## config.mk

```make
export PLATFORM = ihp-sg13g2
export DESIGN_NAME = i2c_master_burst
export DESIGN_NICKNAME = d
export VERILOG_FILES = /design/src/rtl/i2c_master_burst.sv
export SDC_FILE = /design/constraint.sdc
export NUM_CORES = 1
export LEC_CHECK = 0
export BUFFER_PORTS_ARGS = -buffer_cell sg13g2_buf_2
export CAP_MARGIN = 20
export CORE_MARGIN = 20
export CORE_UTILIZATION = 60
export DETAILED_ROUTE_END_ITERATION = 10
export HOLD_SLACK_MARGIN = 0.15
export PLACE_DENSITY = 0.84
export SLEW_MARGIN = 20
export SYNTH_ARGS = -nofsm -noshare
export SYNTH_HDL_FRONTEND = slang
export SYNTH_SLANG_ARGS = --single-unit
export TNS_END_PERCENT = 100
```

## constraint.sdc

```tcl
create_clock -name clk -period 2.1 [get_ports clk]
set_clock_uncertainty 0.1 [all_clocks]
set_input_delay 0.42 -clock clk [delete_from_list [all_inputs] [get_ports clk]]
set_output_delay 0.42 -clock clk [all_outputs]
set_load 0.005 [all_outputs]
```

## src/rtl/i2c_master_burst.sv

```systemverilog
// Purpose: I2C master running one START/address/N-byte/STOP burst, read or write.
// Latency: 4*CLK_DIV clocks per SCL bit, plus slave stretch time; done follows 4 bus-free quarters.
// Backpressure: start is ignored while busy; write bytes are pulled one tx_req at a time; slave holds SCL low to stall.
module i2c_master_burst #(
  parameter int CLK_DIV = 250,
  parameter int LEN_W   = 4
) (
  input  logic             clk,
  input  logic             reset,
  input  logic             start,
  input  logic             rw,
  input  logic [6:0]       addr,
  input  logic [LEN_W-1:0] nbytes,
  input  logic [7:0]       tx_data,
  output logic             tx_req,
  output logic [7:0]       rx_data,
  output logic             rx_valid,
  output logic             busy,
  output logic             done,
  output logic             nack,
  input  logic             sda_i,
  output logic             sda_oe,
  input  logic             scl_i,
  output logic             scl_oe
);

  localparam int DIV_W = $clog2(CLK_DIV);
  localparam logic [DIV_W-1:0] DIV_LAST = DIV_W'(CLK_DIV - 1);

  typedef enum logic [3:0] {
    IDLE, START, ADDR, ADDR_ACK, WRITE, WACK, READ, MACK, STOP
  } state_t;

  state_t           state_q, state_d;
  logic [DIV_W-1:0] div_q, div_d;
  logic [1:0]       qtr_q, qtr_d;
  logic [2:0]       bit_q, bit_d;      // bit index in a byte; in STOP bit 0 marks the bus-free phase
  logic [7:0]       shift_q, shift_d;
  logic [LEN_W-1:0] cnt_q, cnt_d;
  logic             rw_q, rw_d;
  logic             sda_oe_q, sda_oe_d;
  logic             nack_q, nack_d;
  logic             done_q, done_d;
  logic             rx_valid_q, rx_valid_d;
  logic [7:0]       rx_data_q, rx_data_d;
  logic             sda_meta_q, sda_meta_d, sda_sync_q, sda_sync_d;
  logic             scl_meta_q, scl_meta_d, scl_sync_q, scl_sync_d;

  logic bit_phase, stop_clk, stretch_wait, tick;
  logic q0_end, q1_end, q2_end, q3_end, last_bit, more;

  // State register, quarter timer and datapath flops
  always_ff @(posedge clk or negedge reset) begin
    if (!reset) begin
      state_q    <= IDLE;
      div_q      <= '0;
      qtr_q      <= '0;
      bit_q      <= '0;
      shift_q    <= '0;
      cnt_q      <= '0;
      rw_q       <= 1'b0;
      sda_oe_q   <= 1'b0;
      nack_q     <= 1'b0;
      done_q     <= 1'b0;
      rx_valid_q <= 1'b0;
      rx_data_q  <= '0;
      sda_meta_q <= 1'b1;
      sda_sync_q <= 1'b1;
      scl_meta_q <= 1'b1;
      scl_sync_q <= 1'b1;
    end else begin
      state_q    <= state_d;
      div_q      <= div_d;
      qtr_q      <= qtr_d;
      bit_q      <= bit_d;
      shift_q    <= shift_d;
      cnt_q      <= cnt_d;
      rw_q       <= rw_d;
      sda_oe_q   <= sda_oe_d;
      nack_q     <= nack_d;
      done_q     <= done_d;
      rx_valid_q <= rx_valid_d;
      rx_data_q  <= rx_data_d;
      sda_meta_q <= sda_meta_d;
      sda_sync_q <= sda_sync_d;
      scl_meta_q <= scl_meta_d;
      scl_sync_q <= scl_sync_d;
    end
  end

  // Next-state, bit sequencing and pad control
  always_comb begin
    sda_meta_d = sda_i;
    sda_sync_d = sda_meta_q;
    scl_meta_d = scl_i;
    scl_sync_d = scl_meta_q;

    bit_phase = (state_q == ADDR) || (state_q == ADDR_ACK) || (state_q == WRITE) ||
                (state_q == WACK) || (state_q == READ) || (state_q == MACK);
    stop_clk  = (state_q == STOP) && !bit_q[0];
    // Q2 only counts once the released SCL is seen high: this is the stretch wait
    stretch_wait = (qtr_q == 2'd2) && !scl_sync_q && (bit_phase || stop_clk);
    tick     = (state_q != IDLE) && !stretch_wait && (div_q == DIV_LAST);
    q0_end   = tick && (qtr_q == 2'd0);
    q1_end   = tick && (qtr_q == 2'd1);
    q2_end   = tick && (qtr_q == 2'd2);
    q3_end   = tick && (qtr_q == 2'd3);
    last_bit = (bit_q == 3'd7);
    more     = (cnt_q != '0);

    state_d    = state_q;
    div_d      = (state_q == IDLE || tick) ? '0 : (stretch_wait ? div_q : div_q + 1'b1);
    qtr_d      = tick ? qtr_q + 2'd1 : qtr_q;
    bit_d      = bit_q;
    shift_d    = shift_q;
    cnt_d      = cnt_q;
    rw_d       = rw_q;
    sda_oe_d   = sda_oe_q;
    nack_d     = nack_q;
    done_d     = 1'b0;
    rx_valid_d = 1'b0;
    rx_data_d  = rx_data_q;
    tx_req     = 1'b0;

    case (state_q)
      IDLE: begin
        sda_oe_d = 1'b0;
        if (start) begin
          rw_d    = rw;
          shift_d = {addr, rw};
          cnt_d   = nbytes;
          nack_d  = 1'b0;
          bit_d   = '0;
          qtr_d   = '0;
          state_d = START;
        end
      end
      START: begin
        if (q1_end) sda_oe_d = 1'b1;   // SDA falls while SCL is high
        if (q3_end) state_d = ADDR;
      end
      ADDR, WRITE: begin
        if (q0_end) sda_oe_d = ~shift_q[7];
        if (q3_end) begin
          shift_d = {shift_q[6:0], 1'b0};
          bit_d   = bit_q + 1'b1;
          if (last_bit) begin
            state_d = (state_q == ADDR) ? ADDR_ACK : WACK;
            if (state_q == WRITE && more) cnt_d = cnt_q - 1'b1;
          end
        end
      end
      ADDR_ACK, WACK: begin
        if (q0_end) sda_oe_d = 1'b0;
        if (q2_end) begin
          if (sda_sync_q) begin
            nack_d = 1'b1;
          end else if (more && !rw_q) begin
            tx_req  = 1'b1;
            shift_d = tx_data;
          end
        end
        if (q3_end) begin
          bit_d = '0;
          if (nack_q || !more) state_d = STOP;
          else                 state_d = rw_q ? READ : WRITE;
        end
      end
      READ: begin
        if (q0_end) sda_oe_d = 1'b0;
        if (q2_end) begin
          shift_d = {shift_q[6:0], sda_sync_q};
          if (last_bit) begin
            rx_valid_d = 1'b1;
            rx_data_d  = {shift_q[6:0], sda_sync_q};
          end
        end
        if (q3_end) begin
          bit_d = bit_q + 1'b1;
          if (last_bit) begin
            state_d = MACK;
            if (more) cnt_d = cnt_q - 1'b1;
          end
        end
      end
      MACK: begin
        if (q0_end) sda_oe_d = more;   // ACK while bytes remain, NACK on the last
        if (q3_end) begin
          bit_d   = '0;
          state_d = more ? READ : STOP;
        end
      end
      STOP: begin
        if (!bit_q[0]) begin
          if (q0_end) sda_oe_d = 1'b1; // pull SDA low only after SCL is already low
          if (q3_end) begin
            sda_oe_d = 1'b0;           // SDA rises with SCL high: STOP
            bit_d    = 3'd1;
          end
        end else if (q3_end) begin
          done_d  = 1'b1;
          state_d = IDLE;
        end
      end
      default: state_d = IDLE;
    endcase
  end

  // SCL is low in Q0-Q1 of every bit and of the STOP clock, released otherwise
  assign scl_oe   = (bit_phase || stop_clk) && (qtr_q < 2'd2);
  assign sda_oe   = sda_oe_q;
  assign busy     = (state_q != IDLE);
  assign done     = done_q;
  assign nack     = nack_q;
  assign rx_valid = rx_valid_q;
  assign rx_data  = rx_data_q;

endmodule

```

==> metrics.md, run 1 <==
| Metric | Value |
|---|---|
| Yosys warning total | `1` |
| Cell Pwr Density | `283 mW/mm2` |
| Die height | `130 um` |
| Routability congestion estimate | `0.493` |
| Worst r2r path cells | `9` |
| Status | `finished, final reports clean` |
| Total gr overflow | `0` |
| Register area share after synthesis | `46.2%` |
| Routed wire length | `8750 um` |
| Syn nets | `332` |
| Tcrit/Tclk final | `94.8%` |
| CTS tree | `done` |
| Fin crit period | `1.99 ns` |
| First-pass GRT wire length | `14000 um` |
| CTS resizes | `0` |
| Max-slew violations | `0` |
| Pins over their fanout limit | `0` |
| Initial Util | `62.6%` |
| Top cell type's share of synthesized area | `46.2%` |
| Crit path required time | `1.58 ns` |
| Tap Cells | `0` |
| Root cell of the clock tree | `buf_4` |
| Worst-path fanout max | `7` |
| Post-DP HPWL | `6840 um` |
| Core Rows | `23` |
| Relative max-transition margin | `86.5%` |
| Antenna violations before repair | `0` |
| Vias | `2410` |
| Via density | `6.50` |
| # diodes | `0` |
| Share of cells above drive strength 1 | `14.3%` |
| CP Capture Type | `output pin` |
| Fin cells | `371` |
| DP Worst Slack | `0.361 ns` |
| Max Fclk | `502 MHz` |
| Mean Syn Cell Area | `15.9 um2` |
| Placed cells | `356` |
| Final worst slack | `0.109 ns` |
| Reg area | `0.00225 mm2` |
| TritonCTS buffer count | `9` |
| Total Die Area | `0.0170 mm2` |
| HP Class | `primary input to flip-flop` |
| Die Width | `130 um` |
| Initial detailed-routing violation count | `139` |
| Synth area leader | `dfrbpq_1` |
| Core area | `0.00780 mm2` |
| CTS H-Tree Depth | `3` |
| Clock Sinks | `46` |
| Commonest non-fill, non-tap cell in the layout | `dfrbpq_1` |
| Boundary Pins | `40` |
| Vias in the first global route | `2315` |
| Post-Synthesis Cells | `307` |
| WHS Path Cells | `2` |
| Largest net degree at the start of global routing | `9` |
| Fillers | `358` |
| Area Overhead vs Synth | `11.3%` |
| Yosys reg bits | `46` |
| Nets | `396` |
| Clock transition at path regs | `0.05 ns` |
| Synthesized area | `0.00488 mm2` |
| DRC | `0` |
| Endpoints failing setup | `0` |
| Worst Path Arrival | `1.47 ns` |
| Antenna-violating nets left | `0` |
| Final Hold Viols | `0` |
| Synth unique cells | `30` |
| Routed WL per cell | `23.6 um` |
| Startpoint Class | `flip-flop` |
| PortBufs | `39` |
| Max VDD drop | `2.86 mV` |
| P_leak | `179 nW` |
| Setup CP Type | `flip-flop to output pin` |
| Clock Tree Buf Depth | `2` |
| Synth top area cells | `dfrbpq_1 46%, mux2_1 7.4%, o21ai_1 5.4%` |
| Area of the multi-input gates | `0.00231 mm2` |
| Worst-Skew Late Latency | `0.22 ns` |
| All-Layer GR Usage | `7.18%` |
| DRT Pass-1 Iters | `4` |
| Slew @ Worst Pin | `0.337 ns` |
| Max-Cap Viols | `0` |
| Most frequent cells in the layout | `46 x dfrbpq_1, 39 x buf_2, 29 x inv_1, 29 x o21ai_1, 27 x buf_1` |
==> path summary, 6_finish.rpt <==
| check | startpoint | end | slack, ns |
|---|---|---|---|
| max | state_q[2] | tx_req | 0.11 |
| min | sda_i | sda_meta_q | 0.20 |
| max reg2reg | state_q[2] | rx_data[4] | 0.36 |
| min reg2reg | rx_data[6] | rx_data[6] | 0.22 |
| max in group asynchronous | reset | bit_q[0] | 1.01 |
| min in group asynchronous | reset | rx_data[3] | 0.33 |
==> final cells by class <==
type / count / share of cell area, %
multi-input cells: 219 / 42.5
flip-flops and latches: 46 / 41.5
repair buffers: 68 / 10.7
inverters: 27 / 2.70
clock buffers: 9 / 2.40
clock inverters: 2 / 0.200
==> cells by family (layout without fill, tap and decap cells) <==
logic type	count (synthesis)	in the layout	share of synthesized area, %
AOI/OAI and AO/OA	69	69	13.9
xor gates and xnor gates	6	6	1.78
buffers and inverters	42	106	6.54
DFF	46	46	46.2
muxes	20	20	7.43
and+or+nand+nor	124	124	24.2
==> cell usage after synthesis, drive strengths merged <==
cell and number:
and4 3, inv 27, and3 3, nor4 9, or2 3, a221oi 3
xnor2 6, nor2 25, nand2 15, nand4 3, nand3b 3, nor3 18
dfrbpq 46, nand2b 12, or3 4, buf 15, nand3 16, mux2 20
a21oi 22, a21o 5, and2 6, or4 1, nor2b 3, o21ai 29
a22oi 10
==> worst max-delay path, cell delays in order, from the launching register on <==
cell	delay, ns
dfrbpq_1	0.25
buf_1	0.15
nor4_2	0.07
inv_1	0.11
nand2b_1	0.10
nor4_2	0.21
nand2_1	0.12
nor4_1	0.13
buf_2	0.12
==> flip-flops by register name (all words and copies together), names as in the netlist, 2 cells and up <==
register	count
state_q	4
div_q	8
shift_q	8
cnt_q	4
rx_data	8
bit_q	3
qtr_q	2
==> metrics by stage <==
stage / TNS, ns / cell area, um2 / util [%] / power [W] / hold WS, ns
CTS: 0 / 5420 / 69.4 / 0.00155 / 0.182
global placement: 0 / 5250 / 67.2 / 0.00121 / 0.0844
global route: -0.00111 / 5430 / 69.6 / 0.00159 / 0.172
detailed placement: 0 / 5250 / 67.2 / 0.00121 / 0.0855
floorplan: 0 / 4880 / - / 0.00118 / 0.0836
finish: 0 / 5430 / 69.6 / 0.00154 / 0.196
==> where the power goes <==
part / internal, W / switching (W)
registers: 0.00115 / 0.00000110
logic: 0.0000196 / 0.0000224
clock network: 0.000160 / 0.000182
==> metal layers <==
layer   vias up  track usage [%]  wire length, um  share of wire (%)
Metal1     1244                -                -                  -
Metal2     1083             19.2             4650                 53
Metal3       83             10.3             3610                 41
Metal4        0            0.551              489                5.6
Metal5        -                0                0                  0
==> repair_timing <==
| item | CTS | global route |
|---|---|---|
| hold buffers | 2 | 0 |
| endpoints found under the setup margin | 0 | 1 |
| setup buffers | 0 | 2 |
| hold endpoints to repair | 2 | 0 |
No activity file was read; power rests on OpenSTA's default activity.
==> run 2: changes to the inputs <==
--- a/config.mk
+++ b/config.mk
@@ -8,10 +8,10 @@
 export BUFFER_PORTS_ARGS = -buffer_cell sg13g2_buf_2
 export CAP_MARGIN = 20
 export CORE_MARGIN = 20
-export CORE_UTILIZATION = 60
+export CORE_UTILIZATION = 40
 export DETAILED_ROUTE_END_ITERATION = 10
 export HOLD_SLACK_MARGIN = 0.15
-export PLACE_DENSITY = 0.84
+export PLACE_DENSITY = 0.6
 export SLEW_MARGIN = 20
 export SYNTH_ARGS = -nofsm -noshare
 export SYNTH_HDL_FRONTEND = slang
==> constraint.sdc (replaced) <==
create_clock -name clk -period 2.45 [get_ports clk]
set_clock_uncertainty 0.1 [all_clocks]
set_input_delay 0.49 -clock clk [delete_from_list [all_inputs] [get_ports clk]]
set_output_delay 0.49 -clock clk [all_outputs]
set_load 0.005 [all_outputs]
==> metrics.md, run 2 (synthesized netlist as in run 1, its figures left out) <==
| Metric | Value |
|---|---|
| CTS tree | `done` |
| NetSw | `0.000182 W (-11%)` |
| Cell area after layout | `0.00541 mm2 (-0.37%)` |
| Die Width | `150 um (+16%)` |
| Fin crit period | `2.16 ns` |
| Root cell of the clock tree | `buf_4` |
| Internal Power | `0.00114 W (-14%)` |
| Fin cells | `368 (-0.81%)` |
| Area Overhead vs Synth | `10.9%` |
| Final setup TNS | `0 ns (unchanged)` |
| DRT Pass-1 Iters | `4 (unchanged)` |
| Worst-path fanout max | `8 (+1)` |
| Max VDD drop | `3.05 mV (+6.6%)` |
| Max-Cap Viols | `0 (unchanged)` |
| Seq pwr share | `74.6% (-0.4 points)` |
| Commonest non-fill, non-tap cell in the layout | `dfrbpq_1` |
| Boundary Pins | `40 (unchanged)` |
| Clock Sinks | `46 (unchanged)` |
| First-pass GRT wire length | `14300 um (+2.3%)` |
| All-Layer GR Usage | `5.57% (-1.6 points)` |
| Combinational Power Share | `2.7% (about the same)` |
| Unrepaired setup endpoints after global routing | `false` |
| Status | `finished, final reports clean` |
| Core area | `0.0116 mm2 (+49%)` |
| Tcrit/Tclk final | `88.1%` |
| Clock power frac | `22.7% (+0.4 points)` |
| Worst Path Arrival | `1.57 ns (+0.10 ns)` |
| Routability congestion estimate | `0.477 (-3.3%)` |
| Most frequent cells in the layout | `46 x dfrbpq_1, 40 x buf_2, 29 x inv_1, 29 x o21ai_1, 25 x nor2_1` |
| DRC | `0 (unchanged)` |
| Final Hold Viols | `0 (unchanged)` |
| Largest net degree at the start of global routing | `9 (unchanged)` |
| Core Rows | `28 (+22%)` |
| Nets | `393 (-0.76%)` |
| Total gr overflow | `0 (unchanged)` |
| Initial detailed-routing violation count | `103 (-26%)` |
| Worst-Skew Late Latency | `0.23 ns (about the same)` |
| Endpoints failing setup | `0 (unchanged)` |
| Startpoint Class | `flip-flop` |
| R2r setup slk | `0.56 ns (+0.20 ns)` |
| Via density | `6.36 (-2.0%)` |
| Share of cells above drive strength 1 | `14.7% (+0.39 points)` |
| Clock Tree Buf Depth | `2 (unchanged)` |
| Final worst slack | `0.292 ns (+0.184 ns)` |
| Antenna-violating nets left | `0 (unchanged)` |
| Area post-placement | `0.00524 mm2 (-0.10%)` |
| Post-DP HPWL | `7030 um (+2.8%)` |
| Pins over their fanout limit | `0 (unchanged)` |
| Clock transition at path regs | `0.05 ns (about the same)` |
| Final Util | `46.5% (-23 points)` |
| Tap Cells | `0 (unchanged)` |
| Placed cells | `355 (-0.28%)` |
| Max Fclk | `463 MHz` |
| Max-slew violations | `0 (unchanged)` |
| TritonCTS buffer count | `9 (unchanged)` |
| HP Class | `flip-flop to flip-flop` |
| Routed WL per cell | `24.6 um (+4.5%)` |
| Initial Util | `42.0% (-21 points)` |
| Sw frac | `13.8% (+0.41 points)` |
| Cell Pwr Density | `245 mW/mm2 (-14%)` |
| Setup CP Type | `flip-flop to output pin` |
| # Post-CTS Setup Buffers | `0 (unchanged)` |
| Total Die Area | `0.0226 mm2 (+34%)` |
| CTS H-Tree Depth | `3 (unchanged)` |
| Vias | `2342 (-2.8%)` |
| Routed wire length | `9070 um (+3.6%)` |
| CP Capture Type | `output pin` |
| Die height | `150 um (+16%)` |
| # diodes | `0 (unchanged)` |
| DP Worst Slack | `0.551 ns (+0.191 ns)` |
| Slew @ Worst Pin | `0.510 ns (+0.173 ns)` |
| Vias in the first global route | `2368 (+2.3%)` |
| Antenna violations before repair | `0 (unchanged)` |
| PortBufs | `39 (unchanged)` |
| P_leak | `408 nW (+130%)` |
| Relative max-transition margin | `79.7% (-6.9 points)` |
| Crit path required time | `1.86 ns (+0.28 ns)` |
run 2: power groups by stage:
stage                     clock network [W]    logic, W  registers (W)
after floorplan                           0  0.00000739        0.00100
after global placement                    0   0.0000341        0.00100
after detailed placement                  0   0.0000343        0.00100
after CTS                          0.000314   0.0000364       0.000988
after global routing               0.000338   0.0000399       0.000987
final                              0.000300   0.0000359       0.000988
run 2: layout make-up:
cell class | count | area, um2
clock inverters | 2 | 10.9
multi-input cells | 219 | 2310
repair buffers | 65 | 562
flip-flops and latches | 46 | 2250
clock buffers | 9 | 131
inverters | 27 | 147
fillers | 700 | 6220
run 2: stage by stage:
step	hold slack (ns)	total power, W
finish	0.210	0.00132
global route	0.233	0.00137
CTS	0.213	0.00134
detailed placement	0.0860	0.00104
global placement	0.0838	0.00104
floorplan	0.0836	0.00101
run 2: layer usage:
layer	wire length, um	track usage [%]	vias up	share of wire (%)
Metal5	0	0	-	0
Metal4	303	0	0	3.3
Metal3	4230	9.18	53	47
Metal2	4540	13.6	1054	50
Metal1	-	-	1235	-
run 2: timing repair:
item,CTS,global route
gates resized for setup,0,0
hold buffers,2,0
hold endpoints to repair,2,0
run 2: worst paths after layout:
kind | cells past startpoint | start | endpoint
max | 7 | state_q[1] | tx_req
min | 2 | cnt_q[3] | cnt_q[3]
max reg2reg | 6 | state_q[3] | shift_q[1]
min reg2reg | 2 | cnt_q[3] | cnt_q[3]
max in group asynchronous | 3 | reset | div_q[5]
min in group asynchronous | 1 | reset | cnt_q[2]
run 2: critical path: stages (launching register included):
cell and delay, ns:
dfrbpq_1 0.18, buf_1 0.14, nor2_1 0.25, nor4_2 0.17
nor4_2 0.22, nand2_1 0.13, nor4_1 0.14, buf_2 0.12
==> run 3: changes to the inputs <==
--- a/config.mk
+++ b/config.mk
@@ -7,9 +7,11 @@
 export LEC_CHECK = 0
 export BUFFER_PORTS_ARGS = -buffer_cell sg13g2_buf_2
 export CAP_MARGIN = 20
+export CORE_ASPECT_RATIO = 0.5
 export CORE_MARGIN = 20
 export CORE_UTILIZATION = 40
 export DETAILED_ROUTE_END_ITERATION = 10
+export GPL_ROUTABILITY_DRIVEN = 0
 export HOLD_SLACK_MARGIN = 0.15
 export PLACE_DENSITY = 0.6
 export SLEW_MARGIN = 20
==> metrics.md, run 3 (synthesized netlist as in run 1, its figures left out) <==
| Metric | Value |
|---|---|
| Max-Cap Viols | `0 (unchanged)` |
| Routed wire length | `9320 um (+2.7%)` |
| Total Die Area | `0.0232 mm2 (+2.4%)` |
| Total gr overflow | `0 (unchanged)` |
| Routed WL per cell | `25.5 um (+3.6%)` |
| Core area | `0.0112 mm2 (-3.7%)` |
| Worst-path fanout max | `8 (unchanged)` |
| Nets | `390 (-0.76%)` |
| Vias in the first global route | `2480 (+4.7%)` |
| # Post-CTS Setup Buffers | `0 (unchanged)` |
| Pins over their fanout limit | `0 (unchanged)` |
| Overall power consumption | `0.00149 W (+13%)` |
| Fillers | `665 (-5.0%)` |
| Clock transition at path regs | `0.03 ns (-0.02 ns)` |
| Antenna-violating nets left | `0 (unchanged)` |
| DP Worst Slack | `0.486 ns (-0.0649 ns)` |
| Relative max-transition margin | `84.4% (+4.8 points)` |
| Metal4 wire len | `169 um (-44%)` |
| Root cell of the clock tree | `buf_8` |
| CP Capture Type | `output pin` |
| Fin crit period | `2.16 ns (+0.00541 ns)` |
| Initial Util | `43.6% (+1.6 points)` |
| Post-DP HPWL | `7450 um (+6.0%)` |
| DRC | `0 (unchanged)` |
| Final Util | `48.9% (+2.4 points)` |
| DRT Pass-1 Iters | `4 (unchanged)` |
| Area Overhead vs Synth | `12.2%` |
| Crit path required time | `1.86 ns (about the same)` |
| Clock Tree Buf Depth | `2 (unchanged)` |
| Cell Pwr Density | `272 mW/mm2 (+11%)` |
| HP Class | `flip-flop to flip-flop` |
| Boundary Pins | `40 (unchanged)` |
| Largest net degree at the start of global routing | `9 (unchanged)` |
| Worst-Skew Late Latency | `0.17 ns (-0.06 ns)` |
| CTS H-Tree Depth | `3 (unchanged)` |
| Setup CP Type | `flip-flop to output pin` |
| Startpoint Class | `flip-flop` |
| Status | `finished, final reports clean` |
| Vias | `2329 (-0.56%)` |
| CTS resizes | `0 (unchanged)` |
| TritonCTS buffer count | `9 (unchanged)` |
| Max Fclk | `462 MHz (-0.25%)` |
| All-Layer GR Usage | `5.55% (-0.026 points)` |
| Placed cells | `352 (-0.85%)` |
| Core Rows | `19 (-32%)` |
| Clock Sinks | `46 (unchanged)` |
| # diodes | `0 (unchanged)` |
| Max VDD drop | `4.13 mV (+35%)` |
| Tcrit/Tclk final | `88.3% (+0.22 points)` |
| Antenna violations before repair | `0 (unchanged)` |
| Metal3 routed WL | `4640 um (+9.7%)` |
| Tap Cells | `0 (unchanged)` |
| P_leak | `382 nW (-6.4%)` |
| Share of cells above drive strength 1 | `14.8% (+0.12 points)` |
| Wl on Metal2 | `4510 um (-0.62%)` |
| Final setup TNS | `0 ns (unchanged)` |
| Commonest non-fill, non-tap cell in the layout | `dfrbpq_1` |
| Die Width | `196 um (+30%)` |
| Unrepaired setup endpoints after global routing | `false` |
| Final Hold Viols | `0 (unchanged)` |
| Most frequent cells in the layout | `46 x dfrbpq_1, 39 x buf_2, 29 x inv_1, 29 x o21ai_1, 25 x nor2_1` |
| Slew @ Worst Pin | `0.391 ns (-0.119 ns)` |
| CTS tree | `done` |
| First-pass GRT wire length | `15100 um (+5.1%)` |
| Initial detailed-routing violation count | `110 (+6.8%)` |
| Final worst slack | `0.287 ns (-0.00541 ns)` |
| Die height | `118 um (-22%)` |
| Endpoints failing setup | `0 (unchanged)` |
| Worst Path Arrival | `1.57 ns (about the same)` |
| Via density | `6.38 (+0.26%)` |
| Fin cells | `365 (-0.82%)` |
| Max-slew violations | `0 (unchanged)` |
| PortBufs | `39 (unchanged)` |
-- run 3: changes by cell type in the layout (fill, tap and decap cells not counted), sizes merged --
cell  delta
buf      -3
-- run 3: cell type report --
cell class / instances / area, um2 / share of cell area [%]
Clock inverter: 2 / 10.9 / 0.199
Clock buffer: 9 / 212 / 3.87
Multi-Input combinational cell: 219 / 2310 / 42.2
Timing Repair Buffer: 62 / 546 / 9.97
Inverter: 27 / 147 / 2.68
Sequential cell: 46 / 2250 / 41.1
-- run 3: final timing paths --
kind / startpoint / end / depth (start not counted) / slack [ns]
setup / recovery: state_q[2] / tx_req / 7 / 0.29
hold / removal: sda_sync_q / nack / 1 / 0.20
setup reg to reg: state_q[2] / rx_data[0] / 7 / 0.59
hold reg to reg: sda_sync_q / nack / 1 / 0.20
max in group asynchronous: reset / shift_q[4] / 3 / 1.23
min in group asynchronous: reset / cnt_q[0] / 1 / 0.47
-- run 3: timing repair --
action,4_1_cts,5_1_grt
setup endpoints to repair,0,0
hold buffers,2,0
hold endpoints to repair,2,0
-- run 3: routing by layer --
metal	track usage, %	up-vias	share of wire (%)
Metal1	-	1230	-
Metal2	12.3	1067	48
Metal3	10.1	32	50
Metal4	0	0	1.8
Metal5	0	-	0
-- run 3: where the power goes --
part	total, W	internal, W	switching, W
logic	0.0000366	0.0000171	0.0000195
clock network	0.000464	0.000272	0.000191
registers	0.000992	0.000991	0.000000826
-- run 3: worst max-delay path, cell delays in order, from the launching register on --
cell      delay (ns)
dfrbpq_1        0.21
buf_1           0.14
nor2_1          0.25
nor4_2          0.17
nor4_2          0.25
nand2_1         0.13
nor4_1          0.14
buf_2           0.12
-- run 3: stage by stage --
stage | hold WS (ns) | area [um2]
finish | 0.202 | 5480
global route | 0.225 | 5480
CTS | 0.202 | 5480
detailed placement | 0.0861 | 5220
global placement | 0.0840 | 5220
floorplan | 0.0836 | 4880
